### src/rtl/adxl362_txn_sched.sv
// ADXL362 transaction scheduler: power-up configuration, periodic X/Y/Z polling and one
// host register port, all sharing a single Mode-0 SPI byte engine under one CS owner.
module adxl362_txn_sched #(
  parameter int CS_SETUP    = 2,
  parameter int CS_HOLD     = 2,
  parameter int INIT_WAIT   = 50000,
  parameter int POLL_PERIOD = 1000000
) (
  input  logic       clk_i,
  input  logic       rst_i,
  input  logic       host_req_i,
  input  logic       host_we_i,
  input  logic [7:0] host_addr_i,
  input  logic [7:0] host_wdata_i,
  output logic       host_ack_o,
  output logic [7:0] host_rdata_o,
  output logic       byte_start_o,
  output logic [7:0] byte_data_o,
  input  logic       byte_done_i,
  input  logic [7:0] byte_rx_i,
  output logic       spi_cs_n_o,
  output logic       init_done_o,
  output logic [7:0] x_data_o,
  output logic [7:0] y_data_o,
  output logic [7:0] z_data_o,
  output logic       sample_valid_o,
  output logic       busy_o,
  output logic [2:0] dbg_state_o
);
  // Handshakes: host_req_i is a level held until the 1-cycle host_ack_o; byte_start_o
  // launches one byte and no other starts until the cycle after its byte_done_i.

  typedef enum logic [2:0] {
    S_INIT_SRST, S_INIT_WAIT, S_INIT_PWR, S_IDLE, S_CS_SETUP, S_XFER, S_CS_HOLD
  } state_t;

  typedef enum logic [1:0] {K_SRST, K_PWR, K_POLL, K_HOST} kind_t;

  localparam int CW = $clog2(INIT_WAIT + CS_SETUP + CS_HOLD + 1);
  localparam int PW = (POLL_PERIOD > 1) ? $clog2(POLL_PERIOD) : 1;
  localparam logic [CW-1:0] SETUP_LAST = CW'(CS_SETUP - 1);
  localparam logic [CW-1:0] HOLD_LAST  = CW'(CS_HOLD - 1);
  localparam logic [CW-1:0] WAIT_LAST  = CW'(INIT_WAIT - 1);
  localparam logic [PW-1:0] TIMER_LAST = PW'(POLL_PERIOD - 1);
  localparam logic [7:0]    CMD_WR     = 8'h0A;
  localparam logic [7:0]    CMD_RD     = 8'h0B;

  state_t        state_q, state_d;
  kind_t         kind_q, kind_d;
  logic [CW-1:0] cnt_q, cnt_d;
  logic [PW-1:0] timer_q, timer_d;
  logic [2:0]    idx_q, idx_d, last_idx_q, last_idx_d;
  logic          outst_q, outst_d;
  logic          we_q, we_d;
  logic [7:0]    addr_q, addr_d, wdata_q, wdata_d;
  logic [7:0]    rx0_q, rx0_d, rx1_q, rx1_d, rx2_q, rx2_d;
  logic [7:0]    x_q, x_d, y_q, y_d, z_q, z_d, rdata_q, rdata_d;
  logic          host_ack_q, host_ack_d, sample_valid_q, sample_valid_d;
  logic          init_done_q, init_done_d, poll_pend_q, poll_pend_d;
  logic          rr_poll_q, rr_poll_d;
  logic          cs_n_q, busy_q;
  logic          byte_start, host_ok, pick_poll, in_txn_d;
  logic [7:0]    cur_byte;

  always_ff @(posedge clk_i) begin
    if (rst_i) begin
      state_q        <= S_INIT_SRST;
      kind_q         <= K_SRST;
      cnt_q          <= '0;
      timer_q        <= '0;
      idx_q          <= '0;
      last_idx_q     <= '0;
      outst_q        <= 1'b0;
      we_q           <= 1'b0;
      addr_q         <= '0;
      wdata_q        <= '0;
      rx0_q          <= '0;
      rx1_q          <= '0;
      rx2_q          <= '0;
      x_q            <= '0;
      y_q            <= '0;
      z_q            <= '0;
      rdata_q        <= '0;
      host_ack_q     <= 1'b0;
      sample_valid_q <= 1'b0;
      init_done_q    <= 1'b0;
      poll_pend_q    <= 1'b0;
      rr_poll_q      <= 1'b0;
      cs_n_q         <= 1'b1;
      busy_q         <= 1'b0;
    end else begin
      state_q        <= state_d;
      kind_q         <= kind_d;
      cnt_q          <= cnt_d;
      timer_q        <= timer_d;
      idx_q          <= idx_d;
      last_idx_q     <= last_idx_d;
      outst_q        <= outst_d;
      we_q           <= we_d;
      addr_q         <= addr_d;
      wdata_q        <= wdata_d;
      rx0_q          <= rx0_d;
      rx1_q          <= rx1_d;
      rx2_q          <= rx2_d;
      x_q            <= x_d;
      y_q            <= y_d;
      z_q            <= z_d;
      rdata_q        <= rdata_d;
      host_ack_q     <= host_ack_d;
      sample_valid_q <= sample_valid_d;
      init_done_q    <= init_done_d;
      poll_pend_q    <= poll_pend_d;
      rr_poll_q      <= rr_poll_d;
      cs_n_q         <= ~in_txn_d;
      busy_q         <= (state_d != S_IDLE);
    end
  end

  always_comb begin
    state_d        = state_q;
    kind_d         = kind_q;
    cnt_d          = cnt_q;
    timer_d        = timer_q;
    idx_d          = idx_q;
    last_idx_d     = last_idx_q;
    outst_d        = outst_q;
    we_d           = we_q;
    addr_d         = addr_q;
    wdata_d        = wdata_q;
    rx0_d          = rx0_q;
    rx1_d          = rx1_q;
    rx2_d          = rx2_q;
    x_d            = x_q;
    y_d            = y_q;
    z_d            = z_q;
    rdata_d        = rdata_q;
    host_ack_d     = 1'b0;
    sample_valid_d = 1'b0;
    init_done_d    = init_done_q;
    poll_pend_d    = poll_pend_q;
    rr_poll_d      = rr_poll_q;
    byte_start     = 1'b0;
    // The ack cycle is excluded so a host dropping req on seeing ack is not re-served.
    host_ok        = host_req_i && init_done_q && !host_ack_q;
    pick_poll      = 1'b0;

    unique case (state_q)
      S_INIT_SRST, S_INIT_PWR: begin
        kind_d     = (state_q == S_INIT_SRST) ? K_SRST : K_PWR;
        we_d       = 1'b1;
        addr_d     = (state_q == S_INIT_SRST) ? 8'h1F : 8'h2D;
        wdata_d    = (state_q == S_INIT_SRST) ? 8'h52 : 8'h02;
        last_idx_d = 3'd2;
        state_d    = S_CS_SETUP;
        cnt_d      = '0;
        idx_d      = '0;
        outst_d    = 1'b0;
      end
      S_INIT_WAIT: begin
        if (cnt_q == WAIT_LAST) begin
          state_d = S_INIT_PWR;
          cnt_d   = '0;
        end else begin
          cnt_d = cnt_q + 1'b1;
        end
      end
      S_IDLE: begin
        // Priority only flips on contested grants; a lone requester is served directly.
        if (host_ok && poll_pend_q) begin
          pick_poll = rr_poll_q;
          rr_poll_d = ~rr_poll_q;
        end else begin
          pick_poll = poll_pend_q;
        end
        if (host_ok || poll_pend_q) begin
          state_d = S_CS_SETUP;
          cnt_d   = '0;
          idx_d   = '0;
          outst_d = 1'b0;
          if (pick_poll) begin
            kind_d      = K_POLL;
            we_d        = 1'b0;
            addr_d      = 8'h08;
            wdata_d     = 8'h00;
            last_idx_d  = 3'd4;
            poll_pend_d = 1'b0;
          end else begin
            kind_d     = K_HOST;
            we_d       = host_we_i;
            addr_d     = host_addr_i;
            wdata_d    = host_wdata_i;
            last_idx_d = 3'd2;
          end
        end
      end
      S_CS_SETUP: begin
        if (cnt_q == SETUP_LAST) begin
          state_d = S_XFER;
          cnt_d   = '0;
        end else begin
          cnt_d = cnt_q + 1'b1;
        end
      end
      S_XFER: begin
        if (!outst_q) begin
          byte_start = 1'b1;
          outst_d    = 1'b1;
        end else if (byte_done_i) begin
          outst_d = 1'b0;
          case (idx_q)
            3'd2:    rx0_d = byte_rx_i;
            3'd3:    rx1_d = byte_rx_i;
            3'd4:    rx2_d = byte_rx_i;
            default: ;
          endcase
          if (idx_q == last_idx_q) begin
            state_d = S_CS_HOLD;
            cnt_d   = '0;
          end else begin
            idx_d = idx_q + 1'b1;
          end
        end
      end
      S_CS_HOLD: begin
        if (cnt_q == HOLD_LAST) begin
          cnt_d   = '0;
          state_d = S_IDLE;
          unique case (kind_q)
            K_SRST: state_d = S_INIT_WAIT;
            K_PWR:  init_done_d = 1'b1;
            K_POLL: begin
              sample_valid_d = 1'b1;
              x_d = rx0_q;
              y_d = rx1_q;
              z_d = rx2_q;
            end
            K_HOST: begin
              host_ack_d = 1'b1;
              if (!we_q) rdata_d = rx0_q;
            end
          endcase
        end else begin
          cnt_d = cnt_q + 1'b1;
        end
      end
      default: state_d = S_INIT_SRST;
    endcase

    if (init_done_q) begin
      if (timer_q == TIMER_LAST) begin
        timer_d     = '0;
        poll_pend_d = 1'b1;
      end else begin
        timer_d = timer_q + 1'b1;
      end
    end
  end

  always_comb begin
    cur_byte = 8'h00;
    case (idx_q)
      3'd0:    cur_byte = we_q ? CMD_WR : CMD_RD;
      3'd1:    cur_byte = addr_q;
      default: cur_byte = we_q ? wdata_q : 8'h00;
    endcase
  end

  assign in_txn_d       = (state_d == S_CS_SETUP) || (state_d == S_XFER) || (state_d == S_CS_HOLD);
  assign byte_start_o   = byte_start;
  assign byte_data_o    = byte_start ? cur_byte : 8'h00;
  assign spi_cs_n_o     = cs_n_q;
  assign busy_o         = busy_q;
  assign host_ack_o     = host_ack_q;
  assign host_rdata_o   = rdata_q;
  assign init_done_o    = init_done_q;
  assign sample_valid_o = sample_valid_q;
  assign x_data_o       = x_q;
  assign y_data_o       = y_q;
  assign z_data_o       = z_q;
  assign dbg_state_o    = state_q;

endmodule

### config.mk
export PLATFORM = ihp-sg13g2
export DESIGN_NAME = adxl362_txn_sched
export DESIGN_NICKNAME = d
export VERILOG_FILES = /design/src/rtl/adxl362_txn_sched.sv
export SDC_FILE = /design/constraint.sdc
export NUM_CORES = 1
export LEC_CHECK = 0
export ABC_AREA = 1
export BUFFER_PORTS_ARGS = -buffer_cell sg13g2_buf_4
export CAP_MARGIN = 20
export CORE_MARGIN = 25
export CORE_UTILIZATION = 40
export DETAILED_ROUTE_END_ITERATION = 16
export GPL_TIMING_DRIVEN = 0
export SYNTH_ARGS = -nofsm -noshare
export SYNTH_HDL_FRONTEND = slang
export SYNTH_SLANG_ARGS = --single-unit
### constraint.sdc
create_clock -name clk_i -period 3.8 [get_ports clk_i]
set_input_delay 0.38 -clock clk_i [delete_from_list [all_inputs] [get_ports clk_i]]
set_output_delay 0.38 -clock clk_i [all_outputs]
set_load 0.02 [all_outputs]
==> qor.yml, run 1 <==
routing:
  dr_wl_metal4_um: 339
  first_iter_violations: 270
  wl_metal2_mm: 11.7
  dr.pass1.iters: 4
  wl_metal3_mm: 10.9
  wl_per_cell_um: 23.1
  drc: 0
  detail-route-antenna-nets: 0
  via_per_inst: 5.39
  vias: 5360
  totalWireLength_mm: 23.0
power_and_ir_drop:
  p_sw_share_pct: 18.4
  irDropWorstVdd_uv: 2680
  pwr-share-seq_pct: 48.0
  p_per_area_mw_per_mm2: 269
  intPower_uw: 3240
  power.leakage_uw: 0.842
  comb_power_share_pct: 8.2
  p_clk_share_pct: 43.8
  p_sw_uw: 733
worst_setup_path:
  path_class: "flip-flop to output port"
  end_kind: "output port"
  worstPathArrival_ns: 1.73
  critPathMaxFanout: 8
  cp.required_ns: 3.42
  start_kind: "flip-flop"
  rrSetupSlack_ns: 1.82
cts:
  cts_buffer_depth: 3
  clk_latency_ns: 0.37
  htree_levels: 5
  clk_pin_slew_worst_paths_ns: 0.03
  cts_resized: 0
  numCtsBuffers: 49
  cts_root_buf: "buf_8"
  cts_tree: "built"
  cts-hold-fix-buffers: 0
  cts_sinks: 127
  post-cts-setup-buffer-count: 0
floorplanning:
  io_pins: 78
  core_region_area_mm2: 0.0269
  fp.dieW_um: 216
  dieArea_mm2: 0.0468
  chipHeight_um: 216
  nWellTaps: 0
  rows: 43
  initial_utilization_pct: 41.1
sta:
  clock_skew_ns: 0.00569
  min_period_ns: 2.11
  tightest_slew_ns: 0.311
  drv_slew: 0
  fmax_mhz: 473
  setup_viol: 0
  period_share_pct: 55.6
  finalSetupTns_ns: 0
  hold_violations: 0
  drv_fanout: 1
  slew_headroom_pct: 87.6
  rsz0062_at_grt: "false"
global_route:
  overflow: 0
  grt_pass1_wl_mm: 36.8
  grt_max_degree: 17
  grt_pass1_vias: 5712
  antenna_found_initial: 0
  track_usage_pct: 6.72
layout:
  diodes: 0
  finalInstanceArea_mm2: 0.0148
  nets: 1024
  multi_input_area_mm2: 0.00385
  syn_to_final_growth_pct: 33.6
  seqCellArea_mm2: 0.00622
  layout-drive-gt1-share_pct: 15.6
  fillers: 1531
  layout_common_cells: "dfrbpq_1 (127), tiehi (127), inv_1 (123)"
synth:
  yosys_warnings: 1
  ys_seq_area_share_pct: 56.2
  synth.cell_area_mm2: 0.0111
  synth_cells: 716
  syn_area_per_cell_um2: 15.5
  ys_ff_latch: 127
  synth_cell_type_count: 28
place:
  port-buffer-count: 76
  place_hpwl_mm: 17.8
  gp_congestion: 0.514
  place_area_mm2: 0.0133
run_status:
  status: "finished, violations left"
  violations: "fanout limit"
worst_hold_path:
  hp-class: "input pin to flip-flop"
job:
  maxCapViolations: 0
==> through the flow <==
step	std cells	hold WS [ns]	util [%]	worst slack (ns)	power (uW)
after global placement	918	0.278	48.6	2.06	2230
final	994	0.192	54.9	1.69	3980
after floorplan	842	0.263	-	2.22	2130
after detailed placement	944	0.280	49.3	1.88	2240
after global routing	994	0.173	54.9	1.50	4110
after CTS	994	0.177	54.9	1.67	3990
==> cells in the mapped netlist <==
cell type,n,share of area [%]
a22oi_1,19,1.9
tiehi,1,0.066
and3_1,2,0.23
buf_8,1,0.21
a221oi_1,5,0.66
nand2b_1,8,0.66
nand3b_1,3,0.34
o21ai_1,71,5.8
buf_2,9,0.74
nand4_1,14,1.4
nand3_1,19,1.6
nor2_2,3,0.30
buf_1,23,1.5
nor3_1,44,3.6
a21oi_1,95,7.8
xnor2_1,1,0.13
nor2b_2,1,0.11
nor2b_1,5,0.41
buf_4,2,0.26
nand2_2,6,0.59
nor3_2,5,0.74
inv_2,3,0.20
nand2_1,41,2.7
inv_1,122,6.0
nor2_1,76,5.0
nor4_1,7,0.69
and2_1,3,0.25
dfrbpq_1,127,56
==> metal layers <==
metal | part of all wire, % | up-vias | GRT usage, %
Metal5 | 0 | - | 0
Metal4 | 1.5 | 0 | 0.0646
Metal3 | 47 | 68 | 11.6
Metal2 | 51 | 2380 | 15.6
Metal1 | - | 2912 | -
==> worst max-delay path, cell delays in order, from the launching register on <==
cell	delay (ns)
dfrbpq_1	0.20
buf_2	0.13
inv_1	0.08
nor3_2	0.16
inv_1	0.12
nor2_1	0.19
inv_1	0.20
a221oi_1	0.14
buf_4	0.15
==> area by class of cell <==
type	count	share of cell area [%]
sequential	127	42.1
multi-input combinational	428	26.0
clock buffer	49	10.2
timing repair buffer	102	8.74
tie	127	6.24
inverter	125	4.64
buffer	35	2.04
clock inverter	1	0.0368
==> flip-flops by register name, indices dropped and copies added, names as in the netlist, 2 cells and up <==
signal,count
host_rdata_o,8
rx0_q,8
kind_q,2
last_idx_q,2
rx2_q,8
timer_q,20
idx_q,3
z_data_o,8
addr_q,8
y_data_o,8
cnt_q,16
dbg_state_o,3
rx1_q,8
wdata_q,8
x_data_o,8
==> worst paths after layout <==
check                                    start             end  cells after the start
worst max-delay path            dbg_state_o[2]  byte_data_o[3]                      8
worst min-delay path            host_addr_i[3]       addr_q[3]                      3
worst min register to register     y_data_o[6]     y_data_o[6]                      2
worst max register to register        cnt_q[5]     y_data_o[7]                     12
==> cell families (layout without fill, tap and decap cells) <==
logic type | count (synthesis) | after routing | share of synthesized area [%]
and+or+nand+nor | 237 | 237 | 18.5
AOI/OAI and AO/OA | 190 | 190 | 16.1
buffers and inverters | 160 | 312 | 8.92
DFF | 127 | 127 | 56.2
other | 1 | 127 | 0.0656
xor gates and xnor gates | 1 | 1 | 0.131
==> power by group through the flow <==
stage,Clock (uW),Sequential [uW],Combinational [uW]
final,1740,1910,325
after global placement,0,1920,309
after CTS,1760,1910,323
after detailed placement,0,1920,321
after floorplan,0,1920,208
after global routing,1830,1910,367
Note: power is estimated with default switching activity, not from simulation.
==> inputs of run 2 (changes only) <==
- clock period: 3.8 -> 1.8 ns (I/O delays scaled with it)
==> run 2 against run 1 <==
The run still ends with fanout limit unresolved. Sequential cell count did not move. Power rose by 110%. Sequential power rose by 110%. Combinational power rose by 120%. Sequential share of layout area fell by 1.1 points. Hold slack got worse by 0.15 ns. Count of clock-buffer cells in the layout did not move. Clock power rose by 110%. Critical endpoint is now rx1_q[6]. Highest routed layer is now Metal5.
==> qor.yml, run 2 (synthesis results as in run 1) <==
floorplanning:
  chipHeight_um: 216  # unchanged
  rows: 43  # unchanged
  nWellTaps: 0  # unchanged
  fp.dieW_um: 216  # unchanged
  initial_utilization_pct: 41.1  # unchanged
  core_region_area_mm2: 0.0269  # unchanged
  io_pins: 78  # unchanged
  dieArea_mm2: 0.0468  # unchanged
place:
  gp_congestion: 0.514  # unchanged
  port-buffer-count: 76  # unchanged
  place_area_mm2: 0.0133  # unchanged
  dp_worst_setup_slack_ns: -0.117  # -2.00 ns
  place_hpwl_mm: 17.8  # unchanged
cts:
  cts_buffer_depth: 3  # unchanged
  htree_levels: 5  # unchanged
  clk_latency_ns: 0.37  # about the same
  cts_sinks: 127  # unchanged
  cts_tree: "built"
  numCtsBuffers: 49  # unchanged
  cts_root_buf: "buf_8"
  clk_pin_slew_worst_paths_ns: 0.02  # about the same
power_and_ir_drop:
  finalPower_uw: 8420  # +110%
  irDropWorstVdd_uv: 7810  # +190%
  p_per_area_mw_per_mm2: 554  # +110%
  power.leakage_uw: 0.828  # -1.6%
sta:
  tightest_slew_ns: 0.308  # -0.00249 ns
  slew_headroom_pct: 87.7  # +0.099 points
  period_share_pct: 95.7
  timing.final.ws_setup_ns: 0.0774  # -1.61 ns
  clock_skew_ns: 0.00535  # -0.000337 ns
  drv_fanout: 1  # unchanged
  hold_ws_ns: 0.0428  # -0.149 ns
  fmax_mhz: 581
  rsz0062_at_grt: "true"
  min_period_ns: 1.72
  hold_violations: 0  # unchanged
  setup_viol: 0  # unchanged
  drv_slew: 0  # unchanged
layout:
  finalInstanceArea_mm2: 0.0152  # +2.8%
  layout-drive-gt1-share_pct: 17.6  # +2.0 points
  seqCellArea_mm2: 0.00623  # about the same
  fillers: 1494  # -2.4%
  top_register: "timer_q"
  nets: 1044  # +2.0%
  largestRegisters: "timer_q (20), cnt_q (16)"
  diodes: 0  # unchanged
  multi_input_area_mm2: 0.00388  # +0.85%
  largest_reg_flops: 20  # unchanged
  layout_common_cells: "tiehi (127), dfrbpq_1 (125), inv_1 (117)"
  syn_to_final_growth_pct: 37.3
  final_common_cell: "tiehi"
routing:
  wl_metal2_mm: 11.9  # +1.5%
  first_iter_violations: 281  # +4.1%
  detail-route-antenna-nets: 0  # unchanged
  via_per_inst: 5.38  # -0.18%
  totalWireLength_mm: 23.3  # +1.6%
  wl_metal3_mm: 11.0  # +0.71%
  vias: 5458  # +1.8%
  dr_wl_metal4_um: 451  # +33%
  dr.pass1.iters: 4  # unchanged
  wl_per_cell_um: 23.0  # -0.39%
  drc: 0  # unchanged
worst_hold_path:
  worstHoldPathCells: 3  # unchanged
  hp-start: "host_addr_i[4]"
  hp-class: "input pin to flip-flop"
  hold_path_end: "addr_q[4]"
global_route:
  grt_pass1_wl_mm: 37.3  # +1.3%
  antenna_found_initial: 0  # unchanged
  overflow: 0  # unchanged
  track_usage_pct: 6.78  # +0.063 points
  grt_pass1_vias: 5800  # +1.5%
  grt_max_degree: 17  # unchanged
run_status:
  violations: "fanout limit"
  status: "finished, violations left"
worst_setup_path:
  rrSetupSlack_ns: 0.08  # -1.74 ns
  end_kind: "flip-flop"
  cp.required_ns: 2.04  # -1.38 ns
  r2r_start: "dbg_state_o[2]"
  reg2reg_depth: 11  # -1
  r2r-end: "rx1_q[6]"
  path_class: "flip-flop to flip-flop"
  critPathMaxFanout: 8  # unchanged
  start_kind: "flip-flop"
  worstPathArrival_ns: 1.96  # +0.23 ns
job:
  maxCapViolations: 0  # unchanged
-- run 2: cell types whose count changed in the layout (fill, tap and decap cells not counted), sizes merged --
cell,before,now
buf,186,192
dlygate4sd3,0,14
-- run 2: critical path, cell delays in order, from the launching register on --
cell      delay [ns]
dfrbpq_1        0.20
buf_2           0.13
inv_1           0.09
nor3_2          0.16
nand3_1         0.11
inv_1           0.09
and3_1          0.13
nand2_1         0.19
buf_1           0.15
buf_1           0.17
o21ai_1         0.13
a21oi_1         0.05
-- run 2: worst max path at each step --
stage / startpoint / endpoint / slack, ns
floorplan: dbg_state_o[0] / byte_data_o[1] / 0.42
global placement: cnt_q[5] / host_rdata_o[6] / 0.11
detailed placement: cnt_q[5] / y_data_o[7] / -0.12
CTS: cnt_q[5] / y_data_o[5] / 0.001
global route: dbg_state_o[2] / rx1_q[7] / -0.08
finish: dbg_state_o[2] / rx1_q[6] / 0.08
-- run 2: layer usage --
| layer | vias to the layer above | part of all wire [%] | track usage, % |
|---|---|---|---|
| Metal1 | 2950 | - | - |
| Metal2 | 2420 | 51 | 15.9 |
| Metal3 | 86 | 47 | 11.6 |
| Metal4 | 2 | 1.9 | 0.0646 |
| Metal5 | - | 0.017 | 0 |
-- run 2: final cells by class --
class	instances	share of cell area [%]
plain buffers	35	2.20
repair buffers	122	10.7
inverters	125	4.61
clock buffers	49	9.90
flip-flops and latches	127	41.0
multi-input cells	428	25.6
tie cells	127	6.07
clock inverters	1	0.0358
-- run 2: power breakdown --
part | internal (uW) | total [uW] | switching (uW)
sequential | 3980 | 4030 | 54.1
combinational | 263 | 716 | 453
clock | 2630 | 3680 | 1050
total | 6870 | 8420 | 1550
-- run 2: metrics by stage --
stage | util [%] | cells | setup TNS [ns]
6_report | 56.5 | 1014 | 0
5_1_grt | 56.5 | 1014 | -0.265
4_1_cts | 55.8 | 1008 | 0
3_5_place_dp | 49.3 | 944 | -1.47
3_3_place_gp | 48.6 | 918 | 0
2_1_floorplan | - | 842 | 0
-- run 2: timing repair --
item	in CTS	in global routing
gates resized for setup	5	28
pin swaps	1	6
endpoints found under the setup margin	29	51
hold buffers	13	1
endpoints found under the hold margin	13	1
setup buffers	1	5
==> inputs of run 3 (changes only) <==
- SETUP_SLACK_MARGIN: unset -> 0.1
==> run 3 against run 2 <==
The flow still finishes with violations (fanout limit). Critical endpoint is now rx2_q[7]. Utilization grew 1.4 points. Register-to-register slack improved by 0.10 ns. Sequential power is essentially flat. Sequential cell count unchanged. Critical path type unchanged. Maximum frequency rose by 6.2%.
==> qor.yml, run 3 (synthesis results as in run 1) <==
worst_hold_path:
  hold_path_end: "rx1_q[7]"
  hp-start: "byte_rx_i[7]"
  worstHoldPathCells: 3  # unchanged
  hp-class: "input pin to flip-flop"
worst_setup_path:
  cp.required_ns: 2.04  # about the same
  cp_common_cell: "buf_1"
  r2r-end: "rx2_q[7]"
  slowest_delay_ns: 0.22  # +0.02 ns
  end_kind: "flip-flop"
  worstPathArrival_ns: 1.86  # -0.10 ns
  path_buf_inv: 6  # +1
  worstPathCellList: "buf_8 > inv_1 > nor3_2 > nand3_1 > inv_1 > nand3_1 > buf_1 > buf_1 > buf_1 > o21ai_1 > a21oi_1"
  r2r_start: "dbg_state_o[2]"
  start_kind: "flip-flop"
  slowest_stage: "dfrbpq_1"
  cpLargestDelayFamily: "buffers and inverters"
  critPathMaxFanout: 8  # unchanged
  path_class: "flip-flop to flip-flop"
  rrSetupSlack_ns: 0.18  # +0.10 ns
  reg2reg_depth: 11  # unchanged
routing:
  detail-route-antenna-nets: 0  # unchanged
  totalWireLength_mm: 23.8  # +2.2%
  dr_wl_metal4_um: 685  # +52%
  drc: 0  # unchanged
  dr.pass1.iters: 4  # unchanged
  first_iter_violations: 269  # -4.3%
  wl_metal2_mm: 12.1  # +1.7%
  wl_per_cell_um: 23.0  # -0.31%
  via_per_inst: 5.39  # +0.13%
  vias: 5600  # +2.6%
  wl_metal3_mm: 11.0  # +0.34%
  top_layer: "Metal5"
place:
  numPlacedInstances: 944  # unchanged
  gp_congestion: 0.514  # unchanged
  place_area_mm2: 0.0133  # unchanged
  port-buffer-count: 76  # unchanged
  dp_worst_setup_slack_ns: -0.117  # unchanged
  place_hpwl_mm: 17.8  # unchanged
cts:
  clk_latency_ns: 0.37  # about the same
  cts_sinks: 127  # unchanged
  htree_levels: 5  # unchanged
  cts_buffer_depth: 3  # unchanged
  clk_pin_slew_worst_paths_ns: 0.02  # about the same
  numCtsBuffers: 49  # unchanged
  cts_tree: "built"
  cts_root_buf: "buf_8"
floorplanning:
  core_region_area_mm2: 0.0269  # unchanged
  rows: 43  # unchanged
  dieArea_mm2: 0.0468  # unchanged
  initial_utilization_pct: 41.1  # unchanged
  chipHeight_um: 216  # unchanged
  fp.dieW_um: 216  # unchanged
  io_pins: 78  # unchanged
  nWellTaps: 0  # unchanged
layout:
  layout_common_cells: "tiehi (127), dfrbpq_1 (121), inv_1 (116)"
  final_common_cell: "tiehi"
  layout-drive-gt1-share_pct: 19.9  # +2.4 points
  syn_to_final_growth_pct: 40.7
  diodes: 0  # unchanged
  top_register: "timer_q"
  largest_reg_flops: 20  # unchanged
  finalInstanceArea_mm2: 0.0156  # +2.5%
  largestRegisters: "timer_q (20), cnt_q (16)"
  nets: 1069  # +2.4%
  final_cells: 1039  # +2.5%
  fillers: 1471  # -1.5%
power_and_ir_drop:
  p_clk_share_pct: 43.3  # -0.3 points
  p_per_area_mw_per_mm2: 544  # -1.8%
  p_sw_share_pct: 18.6  # +0.12 points
  p_sw_uw: 1570  # +1.3%
  irDropWorstVdd_uv: 7820  # +0.16%
  intPower_uw: 6900  # +0.46%
  power.leakage_uw: 0.812  # -2.0%
  pwr-share-seq_pct: 47.6  # -0.3 points
  comb_power_share_pct: 9.1  # +0.6 points
sta:
  clock_skew_ns: 0.00484  # -0.000507 ns
  min_period_ns: 1.62  # -0.100 ns
  tightest_slew_ns: 0.309  # +0.000282 ns
  period_share_pct: 90.1  # -5.6 points
  rsz0062_at_grt: "true"
  fmax_mhz: 616  # +6.2%
  hold_violations: 0  # unchanged
  slew_headroom_pct: 87.7  # about the same
  drv_fanout: 1  # unchanged
  setup_viol: 0  # unchanged
  finalSetupTns_ns: 0  # unchanged
  drv_slew: 0  # unchanged
  timing.final.ws_setup_ns: 0.178  # +0.100 ns
job:
  maxCapViolations: 0  # unchanged
global_route:
  track_usage_pct: 6.80  # +0.014 points
  antenna_found_initial: 0  # unchanged
  grt_max_degree: 17  # unchanged
  grt_pass1_vias: 5814  # +0.24%
  grt_pass1_wl_mm: 37.4  # +0.23%
  overflow: 0  # unchanged
run_status:
  violations: "fanout limit"
  status: "finished, violations left"
==> run 3: cell count changes in the layout (fill, tap and decap cells not counted), sizes merged <==
cell | before | now
buf | 192 | 217
==> run 3: worst min-delay path, delay by kind of cell <==
family	cells	cell delay, ns
buffers and inverters	1	0.07
AO/OA/AOI/OAI	2	0.13
==> run 3: layout make-up <==
cell class | instances | area (um^2) | area share [%]
plain buffers | 35 | 374 | 2.40
clock buffers | 49 | 1500 | 9.66
clock inverters | 1 | 5.44 | 0.0349
inverters | 125 | 706 | 4.53
multi-input cells | 428 | 3960 | 25.4
flip-flops and latches | 127 | 6230 | 40.0
tie cells | 127 | 922 | 5.92
repair buffers | 147 | 1870 | 12.0
==> run 3: timing repair <==
item                                   in CTS  in global routing
setup buffers                               9                 22
hold buffers                               13                  1
gates cloned                                0                  0
pin swaps                                   6                 18
gates resized for setup                    11                 59
setup endpoints to repair                  52                 86
endpoints found under the hold margin      13                  1
==> run 3: worst max path at each step <==
stage,to,slack [ns],from,depth (start not counted)
floorplan,byte_data_o[1],0.42,dbg_state_o[0],7
global placement,host_rdata_o[6],0.11,cnt_q[5],10
detailed placement,y_data_o[7],-0.12,cnt_q[5],12
CTS,host_ack_o,0.09,cnt_q[12],11
global route,cnt_q[15],0.04,cnt_q[0],11
finish,rx2_q[7],0.18,dbg_state_o[2],11
==> run 3: power by group through the flow <==
stage / Combinational (uW) / Clock [uW] / Sequential [uW]
floorplan: 439 / 0 / 4050
global placement: 653 / 0 / 4060
detailed placement: 677 / 0 / 4060
CTS: 706 / 3720 / 4030
global route: 853 / 3850 / 4040
finish: 767 / 3670 / 4030
==> run 3: metal layers <==
| layer | up-vias | track usage, % |
|---|---|---|
| Metal2 | 2483 | 16.0 |
| Metal1 | 3004 | - |
| Metal3 | 111 | 11.6 |
| Metal5 | - | 0 |
| Metal4 | 2 | 0.0369 |
==> run 3: through the flow <==
step / power, uW / hold WS [ns] / util [%]
6_report: 8480 / 0.0402 / 57.9
3_3_place_gp: 4710 / 0.278 / 48.6
5_1_grt: 8750 / 0.00665 / 57.9
4_1_cts: 8460 / 0.00175 / 56.1
3_5_place_dp: 4740 / 0.280 / 49.3
2_1_floorplan: 4490 / 0.263 / -
